==> config.mk <==
export PLATFORM = asap7
export DESIGN_NAME = fixed_huffman_bit_packer
export DESIGN_NICKNAME = d
export VERILOG_FILES = /design/src/rtl/deflate_pkg.sv /design/src/rtl/fixed_huffman_code_lut.sv /design/src/rtl/fixed_huffman_bit_packer.sv
export SDC_FILE = /design/constraint.sdc
export NUM_CORES = 1
export LEC_CHECK = 0
export BUFFER_PORTS_ARGS = -buffer_cell BUFx2_ASAP7_75t_R
export CAP_MARGIN = 30
export CORE_MARGIN = 1
export CORE_UTILIZATION = 28
export CORNER = BC
export CTS_CLUSTER_DIAMETER = 15
export DETAILED_ROUTE_END_ITERATION = 12
export PLACE_DENSITY = 0.54
export REMOVE_ABC_BUFFERS = 1
export SLEW_MARGIN = 20
export SYNTH_ARGS = -nofsm -noshare
export SYNTH_HDL_FRONTEND = slang
export SYNTH_HIERARCHICAL = 1
export SYNTH_MINIMUM_KEEP_SIZE = 0
export SYNTH_SLANG_ARGS = --single-unit
==> constraint.sdc <==
# times in ps, capacitances in fF
create_clock -name clk -period 1340 [get_ports clk]
set_clock_uncertainty 20 [all_clocks]
set_input_delay 67 -clock clk [delete_from_list [all_inputs] [get_ports clk]]
set_output_delay 67 -clock clk [all_outputs]
set_load 5 [all_outputs]
==> src/rtl/deflate_pkg.sv <==
// Shared constants, types and helpers for the fixed-Huffman (BTYPE=01) DEFLATE packer.
package deflate_pkg;

  localparam int unsigned MAX_CHUNK_BITS = 30;
  localparam int unsigned ACC_W          = 64;
  localparam int unsigned WORD_W         = 32;

  localparam logic [1:0] BTYPE_FIXED = 2'b01;
  localparam logic [8:0] SYM_END     = 9'd256;

  // Fixed literal/length table bands: last symbol of each band, code base, code length
  localparam logic [8:0] LL_BAND0_LAST = 9'd143;
  localparam logic [8:0] LL_BAND1_LAST = 9'd255;
  localparam logic [8:0] LL_BAND2_LAST = 9'd279;
  localparam logic [8:0] LL_BAND0_BASE = 9'h030;
  localparam logic [8:0] LL_BAND1_BASE = 9'h190;
  localparam logic [8:0] LL_BAND3_BASE = 9'h0C0;
  localparam logic [8:0] LL_BAND1_FIRST = 9'd144;
  localparam logic [8:0] LL_BAND3_FIRST = 9'd280;
  localparam logic [3:0] LL_BAND0_LEN  = 4'd8;
  localparam logic [3:0] LL_BAND1_LEN  = 4'd9;
  localparam logic [3:0] LL_BAND2_LEN  = 4'd7;
  localparam logic [3:0] LL_BAND3_LEN  = 4'd8;

  localparam logic [4:0] DIST_CODE_LEN = 5'd5;
  localparam logic [4:0] END_CODE_LEN  = 5'd7;
  localparam logic [4:0] HDR_LEN       = 5'd3;

  typedef enum logic [1:0] {
    ST_IDLE,
    ST_ACTIVE,
    ST_FLUSH
  } pk_state_t;

  // One stage-1 entry: LSB-first bit chunk, its length, and end-of-final-block marker
  typedef struct packed {
    logic [MAX_CHUNK_BITS-1:0] bits;
    logic [4:0]                nbits;
    logic                      last;
  } chunk_t;

  // Reverse the low 'len' bits of a Huffman code so its MSB goes out first
  function automatic logic [8:0] bitrev(input logic [8:0] code, input logic [3:0] len);
    logic [8:0] r;
    r = '0;
    for (int unsigned i = 0; i < 9; i++) begin
      r[i] = code[8-i];
    end
    return r >> (4'd9 - len);
  endfunction

endpackage

==> src/rtl/fixed_huffman_code_lut.sv <==
// Combinational fixed-table lookup: lit/len symbol and distance symbol to
// bit-reversed Huffman codes ready for LSB-first packing.
module fixed_huffman_code_lut
  import deflate_pkg::*;
(
  input  logic [8:0] symbol,
  input  logic [4:0] dist_symbol,
  output logic [8:0] ll_code_rev,
  output logic [3:0] ll_len,
  output logic [4:0] dist_code_rev
);

  logic [8:0] ll_code;

  // Select the lit/len band, form the canonical code, then reverse it
  always_comb begin
    ll_code = '0;
    ll_len  = LL_BAND0_LEN;
    if (symbol <= LL_BAND0_LAST) begin
      ll_code = LL_BAND0_BASE + symbol;
      ll_len  = LL_BAND0_LEN;
    end else if (symbol <= LL_BAND1_LAST) begin
      ll_code = LL_BAND1_BASE + (symbol - LL_BAND1_FIRST);
      ll_len  = LL_BAND1_LEN;
    end else if (symbol <= LL_BAND2_LAST) begin
      ll_code = symbol - SYM_END;
      ll_len  = LL_BAND2_LEN;
    end else begin
      ll_code = LL_BAND3_BASE + (symbol - LL_BAND3_FIRST);
      ll_len  = LL_BAND3_LEN;
    end
    ll_code_rev = bitrev(ll_code, ll_len);
  end

  // Distance codes are a flat 5-bit code equal to the symbol
  always_comb begin
    dist_code_rev = '0;
    for (int unsigned i = 0; i < 5; i++) begin
      dist_code_rev[i] = dist_symbol[4-i];
    end
  end

endmodule

==> src/rtl/fixed_huffman_bit_packer.sv <==
// DEFLATE fixed-Huffman bit packer: block headers, symbols and END codes are
// turned into bit chunks (S1), merged into a 64-bit accumulator (S2) and
// emitted LSB-first as 32-bit words, with a byte-padded flush on the final block.
module fixed_huffman_bit_packer
  import deflate_pkg::*;
#(
  parameter bit CHECK_EXCL = 1'b1
)
(
  input  logic        clk,
  input  logic        rst,
  input  logic        i_start,
  input  logic        i_final,
  input  logic        i_end,
  input  logic        i_symbol_en,
  input  logic [8:0]  i_symbol,
  input  logic [4:0]  i_len_ebits,
  input  logic [2:0]  i_len_ecnt,
  input  logic [4:0]  i_dist_symbol,
  input  logic [11:0] i_dist_ebits,
  input  logic [3:0]  i_dist_ecnt,
  output logic        o_en,
  output logic [31:0] o_data,
  output logic [2:0]  o_byte_cnt,
  output logic        o_last
);

  pk_state_t state_q, state_d;
  logic      final_q, final_d;

  logic [8:0] ll_code_rev;
  logic [3:0] ll_len;
  logic [4:0] dist_code_rev;

  logic [4:0]  le_mask;
  logic [11:0] de_mask;
  logic [4:0]  off_le, off_dc, off_de;
  chunk_t      sym_chunk;

  chunk_t s1_d, s1_q;
  logic   s1_valid_d, s1_valid_q;

  logic [ACC_W-1:0] acc_q, acc_d, merged;
  logic [5:0]       cnt_q, cnt_d, sum;

  logic        en_d, last_d;
  logic [31:0] data_d;
  logic [2:0]  bcnt_d;

  fixed_huffman_code_lut u_lut (
    .symbol        (i_symbol),
    .dist_symbol   (i_dist_symbol),
    .ll_code_rev   (ll_code_rev),
    .ll_len        (ll_len),
    .dist_code_rev (dist_code_rev)
  );

  // Assemble one symbol's chunk: litlen code, len extra, dist code, dist extra
  always_comb begin
    le_mask   = (5'd1 << i_len_ecnt) - 5'd1;
    de_mask   = (12'd1 << i_dist_ecnt) - 12'd1;
    off_le    = {1'b0, ll_len};
    off_dc    = off_le + {2'b00, i_len_ecnt};
    off_de    = off_dc + DIST_CODE_LEN;
    sym_chunk = '0;
    if (i_symbol > SYM_END) begin
      sym_chunk.bits  = MAX_CHUNK_BITS'(ll_code_rev)
                      | (MAX_CHUNK_BITS'(i_len_ebits & le_mask) << off_le)
                      | (MAX_CHUNK_BITS'(dist_code_rev) << off_dc)
                      | (MAX_CHUNK_BITS'(i_dist_ebits & de_mask) << off_de);
      sym_chunk.nbits = off_de + {1'b0, i_dist_ecnt};
    end else begin
      sym_chunk.bits  = MAX_CHUNK_BITS'(ll_code_rev);
      sym_chunk.nbits = off_le;
    end
  end

  // Block FSM and S1 chunk selection; priority start > end > symbol
  always_comb begin
    state_d    = state_q;
    final_d    = final_q;
    s1_valid_d = 1'b0;
    s1_d       = '0;
    unique case (state_q)
      ST_IDLE: begin
        if (i_start) begin
          state_d    = ST_ACTIVE;
          final_d    = i_final;
          s1_valid_d = 1'b1;
          s1_d.bits  = MAX_CHUNK_BITS'({BTYPE_FIXED, i_final});
          s1_d.nbits = HDR_LEN;
        end
      end
      ST_ACTIVE: begin
        // A start here is illegal and wins priority, so it swallows the cycle
        if (!i_start) begin
          if (i_end) begin
            s1_valid_d = 1'b1;
            s1_d.nbits = END_CODE_LEN;
            s1_d.last  = final_q;
            state_d    = final_q ? ST_FLUSH : ST_IDLE;
          end else if (i_symbol_en) begin
            s1_valid_d = 1'b1;
            s1_d       = sym_chunk;
          end
        end
      end
      ST_FLUSH: begin
        // END has been merged once S1 drains; the pad/emit happens on this edge
        if (!s1_valid_q) state_d = ST_IDLE;
      end
      default: state_d = ST_IDLE;
    endcase
  end

  // S2: merge S1 chunk at bit cnt, peel off full words, pad-and-flush at block end
  always_comb begin
    merged = acc_q | (ACC_W'(s1_q.bits) << cnt_q);
    sum    = cnt_q + {1'b0, s1_q.nbits};
    acc_d  = acc_q;
    cnt_d  = cnt_q;
    en_d   = 1'b0;
    data_d = '0;
    bcnt_d = '0;
    last_d = 1'b0;
    if (s1_valid_q) begin
      if (sum >= 6'(WORD_W)) begin
        en_d   = 1'b1;
        data_d = merged[WORD_W-1:0];
        bcnt_d = 3'd4;
        last_d = s1_q.last && (sum == 6'(WORD_W));
        acc_d  = merged >> WORD_W;
        cnt_d  = sum - 6'(WORD_W);
      end else begin
        acc_d = merged;
        cnt_d = sum;
      end
    end else if (state_q == ST_FLUSH && cnt_q != '0) begin
      en_d   = 1'b1;
      data_d = acc_q[WORD_W-1:0];
      bcnt_d = 3'((cnt_q + 6'd7) >> 3);
      last_d = 1'b1;
      acc_d  = '0;
      cnt_d  = '0;
    end
  end

  // State, S1, accumulator and registered outputs
  always_ff @(posedge clk) begin
    if (rst) begin
      state_q    <= ST_IDLE;
      final_q    <= 1'b0;
      s1_valid_q <= 1'b0;
      s1_q       <= '0;
      acc_q      <= '0;
      cnt_q      <= '0;
      o_en       <= 1'b0;
      o_data     <= '0;
      o_byte_cnt <= '0;
      o_last     <= 1'b0;
    end else begin
      state_q    <= state_d;
      final_q    <= final_d;
      s1_valid_q <= s1_valid_d;
      s1_q       <= s1_d;
      acc_q      <= acc_d;
      cnt_q      <= cnt_d;
      o_en       <= en_d;
      o_data     <= data_d;
      o_byte_cnt <= bcnt_d;
      o_last     <= last_d;
    end
  end

  generate
    if (CHECK_EXCL) begin : g_excl
      a_excl: assert property (@(posedge clk) disable iff (rst)
                               $onehot0({i_start, i_end, i_symbol_en}));
    end
  endgenerate

endmodule

==> flow_summary.toml, run 1 <==
[clock_network]
cts_hold_buf = 0
clk_pin_slew_ps = 11
cts_tree = "done"
clock_path_buffers = 2
clock_sinks = 146
clock_latency_ps = 60
cts_resized = 0
clockRootBuffer = "BUFx8"
postCtsSetupBuffers = 0
numCtsBuffers = 17
cts_htree_levels = 4

[global_route]
grt_pass1_vias = 12200
grt_max_degree = 63
grt_usage_pct = 7.85
grt_pass1_wl_microns = 7000
globalRoute.totalOverflow = 0

[place]
hpwl_microns = 3580
port_buffers = 80
gp_congestion = 0.599

[pwr]
combPwrFrac_pct = 23.3
p_sw_share_pct = 29.4
clkPwrFrac_pct = 44.7
powerDensity_mw_per_mm2 = 2940
seqPwrFrac_pct = 32.1
p_sw_uw = 156
p_leak_nw = 127
ir_drop_uv = 1380
internal_power_uw = 376

[final_layout]
nNetsFinal = 1529
area_growth_pct = 6.49
final_util_pct = 30.0
n_antenna_cell = 0
drive_gt1_share_pct = 34.9
multi_input_area_sq_um = 111
nFillCells = 2773
register_area_sq_um = 42.6

[synth]
yosys_warnings = 33
synth.most_common_cell = "INVx1"
netlist_instances = 1483
synth_area_leader_cell = "DFFHQNx1"
ys_types = 47
yosys-top-cells-area = "DFFHQNx1 (25%), AO21x1 (7.7%), OA21x2 (6.5%)"
ys_top_cells_by_count = "INVx1 (159), AO21x1 (150), DFFHQNx1 (146), AND2x2 (113), OA21x2 (109)"
async_reset_ff_share_pct = 0
ys.flop_type = "DFFHQNx1"
synth_top_area_share_pct = 25.0
synthesis.area_sq_um = 170
postSynthAreaPerCell_sq_um = 0.115
synth_seq_area_share_pct = 25.0
ys_ff_latch = 146

[sta]
tightest_slew_ps = 200
min_period_over_period_pct = 53.5
rsz0062_at_grt = "no"
fmax_mhz = 1400
fin_crit_ps = 717
tns_ps = 0
finalHoldViolations = 0
setup_viol = 0
maxSlewViolCount = 0
slew_headroom_pct = 37.5

[detailed_routing]
drtPass1Iterations = 4
vias = 14000
post_drt_wl_per_cell_microns = 2.84
drt_iter0_markers = 390
drc = 0
viasPerCell = 8.37
ant_nets = 0
wl_m4_microns = 359
wl_m2_microns = 1970
wl_m3_microns = 2350
routed_wl_microns = 4750

[die]
die_area_sq_um = 711
die_h_microns = 26.7
pin_count = 81
rows = 91
core_sq_um = 605
start_util_pct = 28.1
die-width_microns = 26.7

[critical_path]
max_stage_delay_ps = 112
reg2reg_depth = 12
crit_slowest_cell = "INVx1"
worstPathMaxFanout = 30
endpoint_kind = "flop"
path_cells = "BUFx2 -> INVx2 -> OR4x1 -> INVx1 -> FAx1 -> XNOR2x2 -> XOR2x1 -> OR2x2 -> FAx1 -> BUFx3 -> INVx1 -> AND2x2 -> AND3x1 -> AO32x1 -> AO21x1"
crit_type = "input pin to flop"
crit_arrival_ps = 742
required_ps = 1365
r2r-end = "o_data[27]"
r2r_start = "cnt_q[2]"
reg2reg_setup_slack_ps = 803
start_kind = "input pin"

[worst_hold_path]
hold_path_class = "input pin to flop"
min_to = "s1_q[6]"
hold_start = "i_final"
holdPathStages = 2

[outcome]
status = "complete, no violations"

[run]
drv_cap = 0
routing by layer:
metal  up-vias  GRT usage [%]  part of all wire (%)
M1        5317              -                     -
M2        7790           19.0                    41
M3         799           16.1                    50
M4          72           1.73                   7.6
M5           0           1.16                   1.4
M6           0              0                     0
M7           -              0                     0
worst max-delay path by stage:
stage,slack [ps],from,to
detailed placement,493,i_symbol[8],s1_q[4]
global route,605,i_symbol[8],s1_q[15]
floorplan,497,i_symbol[5],s1_q[32]
finish,623,i_symbol[8],s1_q[15]
global placement,503,i_symbol[8],s1_q[15]
CTS,555,i_symbol[8],s1_q[4]
metrics by stage:
| step | instance area [sq um] | hold slack [ps] | cells | setup slack, ps | power, mW |
|---|---|---|---|---|---|
| 6_report | 181 | 4.50 | 1671 | 623 | 0.533 |
| 5_1_grt | 181 | 2.64 | 1671 | 605 | 0.544 |
| 4_1_cts | 181 | 1.18 | 1670 | 555 | 0.534 |
| 3_5_place_dp | 173 | 15.5 | 1638 | 493 | 0.299 |
| 3_3_place_gp | 173 | 15.3 | 1638 | 503 | 0.298 |
| 2_1_floorplan | 161 | 14.4 | 1367 | 497 | 0.277 |
power by group through the flow:
stage / Combinational [mW] / Sequential [mW] / Clock, mW
2_1_floorplan: 0.0999 / 0.177 / 0
3_3_place_gp: 0.123 / 0.176 / 0
3_5_place_dp: 0.123 / 0.176 / 0
4_1_cts: 0.123 / 0.171 / 0.240
5_1_grt: 0.129 / 0.171 / 0.245
6_report: 0.124 / 0.171 / 0.238
worst max-delay path, delay by kind of cell:
family	cells	cell delay (ps)
adder cells (fa/ha/maj)	2	131
AO/OA/AOI/OAI	2	33
XOR/XNOR	2	72
AND/OR/NAND/NOR	4	169
buffers and inverters	5	243
final cells by class:
cell class                 instances  area share, %
multi-input combinational       1057           61.2
sequential                       146           23.5
inverter                         164           4.03
clock buffer                      23           3.79
timing repair buffer              90           3.70
tap                              182           2.93
clock inverter                     9          0.868
sequential cells by signal, indices dropped and copies added (netlist names):
signal and flops:
o_last 1, o_data 32, o_byte_cnt 3, final_q 1, state_q 2, s1_valid_q 1, cnt_q 5, s1_q 36
o_en 1, acc_q 64
cell families (layout without fill, tap and decap cells):
logic type / Yosys count / count (layout) / synth area share (%)
AOI/OAI and AO/OA: 579 / 579 / 38.9
and+or+nand+nor: 455 / 455 / 23.8
buffers and inverters: 280 / 286 / 9.83
DFF: 146 / 146 / 25.0
xor gates and xnor gates: 14 / 14 / 1.34
adders and majority gates: 9 / 9 / 1.08
layout by cell type (no fill, tap or decap), drive strengths merged:
| master | instances |
|---|---|
| INV | 170 |
| AO21 | 150 |
| DFFHQN | 146 |
| AND2 | 114 |
| BUF | 113 |
| OA21 | 109 |
| OA211 | 88 |
| AND3 | 81 |
| NAND2 | 74 |
| AO32 | 62 |
| OR3 | 61 |
| NOR2 | 56 |
| OR2 | 42 |
| AO221 | 34 |
| AO22 | 28 |
| OAI21 | 27 |
| AOI21 | 21 |
| OAI22 | 18 |
| AND4 | 13 |
| OR4 | 11 |
| XNOR2 | 10 |
| AOI221 | 9 |
| FA | 9 |
| AO222 | 8 |
| AOI211 | 7 |
| OA22 | 5 |
| XOR2 | 4 |
| AO211 | 3 |
| OA31 | 3 |
| CKINVDC | 3 |
| OA33 | 2 |
| AOI22 | 2 |
| AO33 | 2 |
| NOR3 | 1 |
| OR5 | 1 |
| AO31 | 1 |
| NAND3 | 1 |
Note: power is estimated with default switching activity, not from simulation.
==> run 2, diff against run 1 <==
Settings changed: PLACE_DENSITY 0.54 to 0.56.
Clock period 1340 ps to 610 ps, I/O delays scaled along.
==> run 2 against run 1 <==
Effect of this change: clock power increased by 130%; cell count rose by 1.4%; global-route usage grew 0.13 points; first-iteration DRC count rose by 49%; critical path depth decreased by 1; combinational power rose by 120%; sequential share of layout area fell by 0.28 points; largest power group unchanged.
==> flow_summary.toml, run 2 (synthesis results as in run 1) <==
[outcome]
status = "complete, no violations"

[critical_path]
worstPathMaxFanout = 29
required_ps = 637
max_stage_delay_ps = 177
endpoint_kind = "flop"
path_cells = "BUFx2 -> AO21x1 -> OR4x1 -> INVx1 -> BUFx3 -> AND2x2 -> OA21x2 -> NAND2x2 -> INVx3 -> FAx1 -> INVx1 -> FAx1 -> NAND2x1 -> OA211x2"
critical_path_depth = 14
start_kind = "input pin"
cp_top_family = "adder cells"
crit_arrival_ps = 606
crit_slowest_cell = "FAx1"
crit_type = "input pin to flop"
reg2reg_depth = 13
crit_buf_inv = 5

[sta]
finalHoldViolations = 0
fmax_mhz = 1730
tns_ps = 0
maxSlewViolCount = 0
setup_viol = 0
rsz0062_at_grt = "no"
tightest_slew_ps = 251
fin_crit_ps = 579
hold_slack_ps = 2.24
min_period_over_period_pct = 94.9
slew_headroom_pct = 21.4
finalWorstSetupSlack_ps = 31.3

[final_layout]
n_antenna_cell = 0
mostFrequentLayoutCells = "INVx1 (159), AO21x1 (150), DFFHQNx1 (145), AND2x2 (113), OA21x2 (109)"
drive_gt1_share_pct = 36.0
final_util_pct = 30.3
largest_register_ffs = 64
final_common_cell = "INVx1"
biggestRegsByFlops = "acc_q x64, s1_q x36, o_data x32"
nNetsFinal = 1554
regMostFlops = "acc_q"
area_growth_pct = 7.77

[pwr]
internal_power_uw = 868
clkPwrFrac_pct = 45.9
p_leak_nw = 129
p_sw_uw = 339
ir_drop_uv = 2870
p_total_mw = 1.21
combPwrFrac_pct = 23.0
seqPwrFrac_pct = 31.0
p_sw_share_pct = 28.1
powerDensity_mw_per_mm2 = 6580

[global_route]
grt_usage_pct = 7.98
grtUsagem4_pct = 2.12
busiest_layer = "M2"
grt_pass1_vias = 12300
globalRoute.totalOverflow = 0
grt_max_degree = 52
m3_usage_pct = 15.9
grt_pass1_wl_microns = 7060
m2_usage_pct = 18.9

[detailed_routing]
post_drt_wl_per_cell_microns = 2.83
routed_wl_microns = 4800
ant_nets = 0
vias = 14400
drtPass1Iterations = 6
viasPerCell = 8.52
drt_iter0_markers = 582
drc = 0

[place]
hpwl_microns = 3590
gp_congestion = 0.613
port_buffers = 80
place_ws_ps = -10.6

[clock_network]
clock_latency_ps = 64
clockRootBuffer = "BUFx8"
clk_pin_slew_ps = 10
cts_htree_levels = 4
postCtsSetupBuffers = 0
cts_tree = "done"
clock_sinks = 146
numCtsBuffers = 17
clock_path_buffers = 2

[die]
pin_count = 81
start_util_pct = 28.1
die_area_sq_um = 711
core_sq_um = 605
die_h_microns = 26.7
die-width_microns = 26.7
rows = 91

[worst_hold_path]
holdPathStages = 5
hold_path_class = "input pin to flop"

[run]
drv_cap = 0
run 2: layout make-up:
| cell class | count | area, sq um |
|---|---|---|
| Clock buffer | 26 | 7.74 |
| Clock inverter | 5 | 0.744 |
| Fill cell | 2775 | 421 |
| Inverter | 164 | 7.30 |
| Multi-Input combinational cell | 1057 | 111 |
| Sequential cell | 146 | 42.6 |
| Tap cell | 182 | 5.31 |
| Timing Repair Buffer | 115 | 8.86 |
run 2: final timing paths:
path	from	to	slack (ps)
worst max-delay path	i_symbol[4]	s1_q[4]	31
worst min-delay path	i_start	s1_q[1]	2
worst max register to register	cnt_q[0]	o_data[27]	149
worst min register to register	acc_q[39]	acc_q[39]	16
run 2: what timing repair did:
item	4_1_cts	5_1_grt
hold endpoints to repair	17	0
hold buffers	18	0
resized for setup	0	0
setup endpoints to repair	0	0
run 2: tightest hold or removal path, cell delays in order:
cell and delay [ps]:
BUFx2 10, BUFx2 13, OR4x1 16, NOR2x1 9, OA21x2 16
run 2: power groups by stage:
stage	clock network [mW]	logic [mW]	registers [mW]
detailed placement	0	0.272	0.385
finish	0.554	0.278	0.375
global route	0.571	0.287	0.375
CTS	0.556	0.275	0.375
global placement	0	0.271	0.385
floorplan	0	0.219	0.388
run 2: per-layer routing:
layer	routed length, microns	up-vias
M7	0	-
M6	0	0
M5	131	0
M4	467	124
M3	2330	1026
M2	1860	7926
M1	-	5367
run 2: stage by stage:
stage,std cells,area (sq um)
2_1_floorplan,1367,161
3_3_place_gp,1645,173
3_5_place_dp,1646,174
4_1_cts,1695,184
5_1_grt,1695,184
6_report,1695,184
==> run 3, diff against run 2 <==
Settings changed: BUFFER_PORTS_ARGS -buffer_cell BUFx2_ASAP7_75t_R to default, DONT_BUFFER_PORTS from default to 1, PLACE_DENSITY 0.56 to 0.54.
==> run 3 against run 2 <==
Effect of this change: clock power shrank 4.9%; hold slack worse by 1.7 ps; via count decreased by 1.2%; utilization shrank 0.57 points; non-clock buffer count fell by 39; sequential share of layout area rose by 0.45 points; die area did not move; first-iteration DRC count decreased by 10%; power down 2.7%; highest routed layer is now M6.
==> flow_summary.toml, run 3 (synthesis results as in run 1) <==
[clock_network]
cts_tree = "done"
numCtsBuffers = 17
clk_pin_slew_ps = 10
clock_path_buffers = 2
cts_hold_buf = 59
clock_sinks = 146
clockRootBuffer = "BUFx8"
postCtsSetupBuffers = 0
clock_latency_ps = 62
cts_htree_levels = 4
cts_resized = 0

[critical_path]
required_ps = 642
crit_type = "input pin to flop"
start_kind = "input pin"
crit_arrival_ps = 605
crit_top_cell = "BUFx2"
endpoint_kind = "flop"
worstSetupStartpoint = "i_symbol[8]"
path_cells = "INVx2 -> OR4x1 -> INVx1 -> BUFx6f -> XNOR2x2 -> XOR2x1 -> OR2x2 -> FAx1 -> INVx1 -> FAx1 -> BUFx2 -> NAND2x1 -> BUFx2 -> OA211x2 -> BUFx2"
crit_slowest_cell = "FAx1"
r2r_start = "cnt_q[1]"
worstPathMaxFanout = 19
max_stage_delay_ps = 159

[pwr]
p_leak_nw = 126
powerDensity_mw_per_mm2 = 6520
p_total_mw = 1.17
ir_drop_uv = 3100

[final_layout]
drive_gt1_share_pct = 34.3
final_common_cell = "INVx1"
mostFrequentLayoutCells = "INVx1 (159), AO21x1 (150), DFFHQNx1 (145), AND2x2 (113), OA21x2 (109)"
instances_no_fill = 1656
final_util_pct = 29.8
biggestRegsByFlops = "acc_q x64, s1_q x36, o_data x32"
regMostFlops = "acc_q"
largest_register_ffs = 64
nNetsFinal = 1515
area_growth_pct = 5.75
n_antenna_cell = 0

[global_route]
globalRoute.totalOverflow = 0
grt_max_degree = 65
grt_usage_pct = 8.03
grt_pass1_wl_microns = 7100
grt_pass1_vias = 12100

[die]
rows = 91
pin_count = 81
core_sq_um = 605
die-width_microns = 26.7
die_area_sq_um = 711
die_h_microns = 26.7
start_util_pct = 28.1

[sta]
setup_viol = 0
tightest_slew_ps = 243
finalHoldViolations = 0
hold_slack_ps = 0.556
rsz0062_at_grt = "no"
slew_headroom_pct = 24.0
fin_crit_ps = 573
tns_ps = 0
fmax_mhz = 1740
maxSlewViolCount = 0
min_period_over_period_pct = 94.0

[detailed_routing]
drtPass1Iterations = 4
ant_nets = 0
routed_wl_microns = 4840
vias = 14300
drt_iter0_markers = 523
post_drt_wl_per_cell_microns = 2.93
viasPerCell = 8.62
drc = 0

[worst_hold_path]
hold_start = "rst"
hold_path_class = "input pin to flop"

[place]
port_buffers = 0
hpwl_microns = 3550
dp.cells = 1565
gp_congestion = 0.617

[outcome]
status = "complete, no violations"

[run]
drv_cap = 0
## run 3: path summary, 6_finish.rpt
check	to	slack, ps	cells past startpoint
hold / removal	o_data[22]	0.6	2
setup reg to reg	o_data[31]	144	11
setup / recovery	s1_q[4]	37	15
hold reg to reg	acc_q[39]	16	1
## run 3: cell type report
class,count,area (sq um)
clock buffers,24,7.23
flip-flops and latches,146,42.6
well taps,182,5.31
multi-input cells,1057,111
inverters,164,7.30
fillers,2766,425
clock inverters,7,0.671
repair buffers,76,5.99
## run 3: metrics by stage
step                area (sq um)  setup WS, ps
floorplan                    161          -196
global placement             168          26.0
detailed placement           168          19.8
CTS                          180          54.6
global route                 180          29.6
finish                       180          36.7
## run 3: critical path: cells and delay by family
| kind | cells | cell delay, ps |
|---|---|---|
| adders and majority gates | 2 | 207 |
| AOI/OAI and AO/OA | 1 | 24 |
| xor gates and xnor gates | 2 | 50 |
| and+or+nand+nor | 3 | 62 |
| buffers and inverters | 7 | 214 |
## run 3: power breakdown
group          internal, mW  total [mW]  switching [mW]
logic                 0.128       0.273           0.145
registers             0.369       0.375         0.00618
clock network         0.350       0.527           0.177
## run 3: layer usage
layer	global-route usage [%]	wire length, microns
M7	0	0
M6	0	1
M5	1.49	90
M4	1.82	472
M3	15.9	2340
M2	19.7	1940
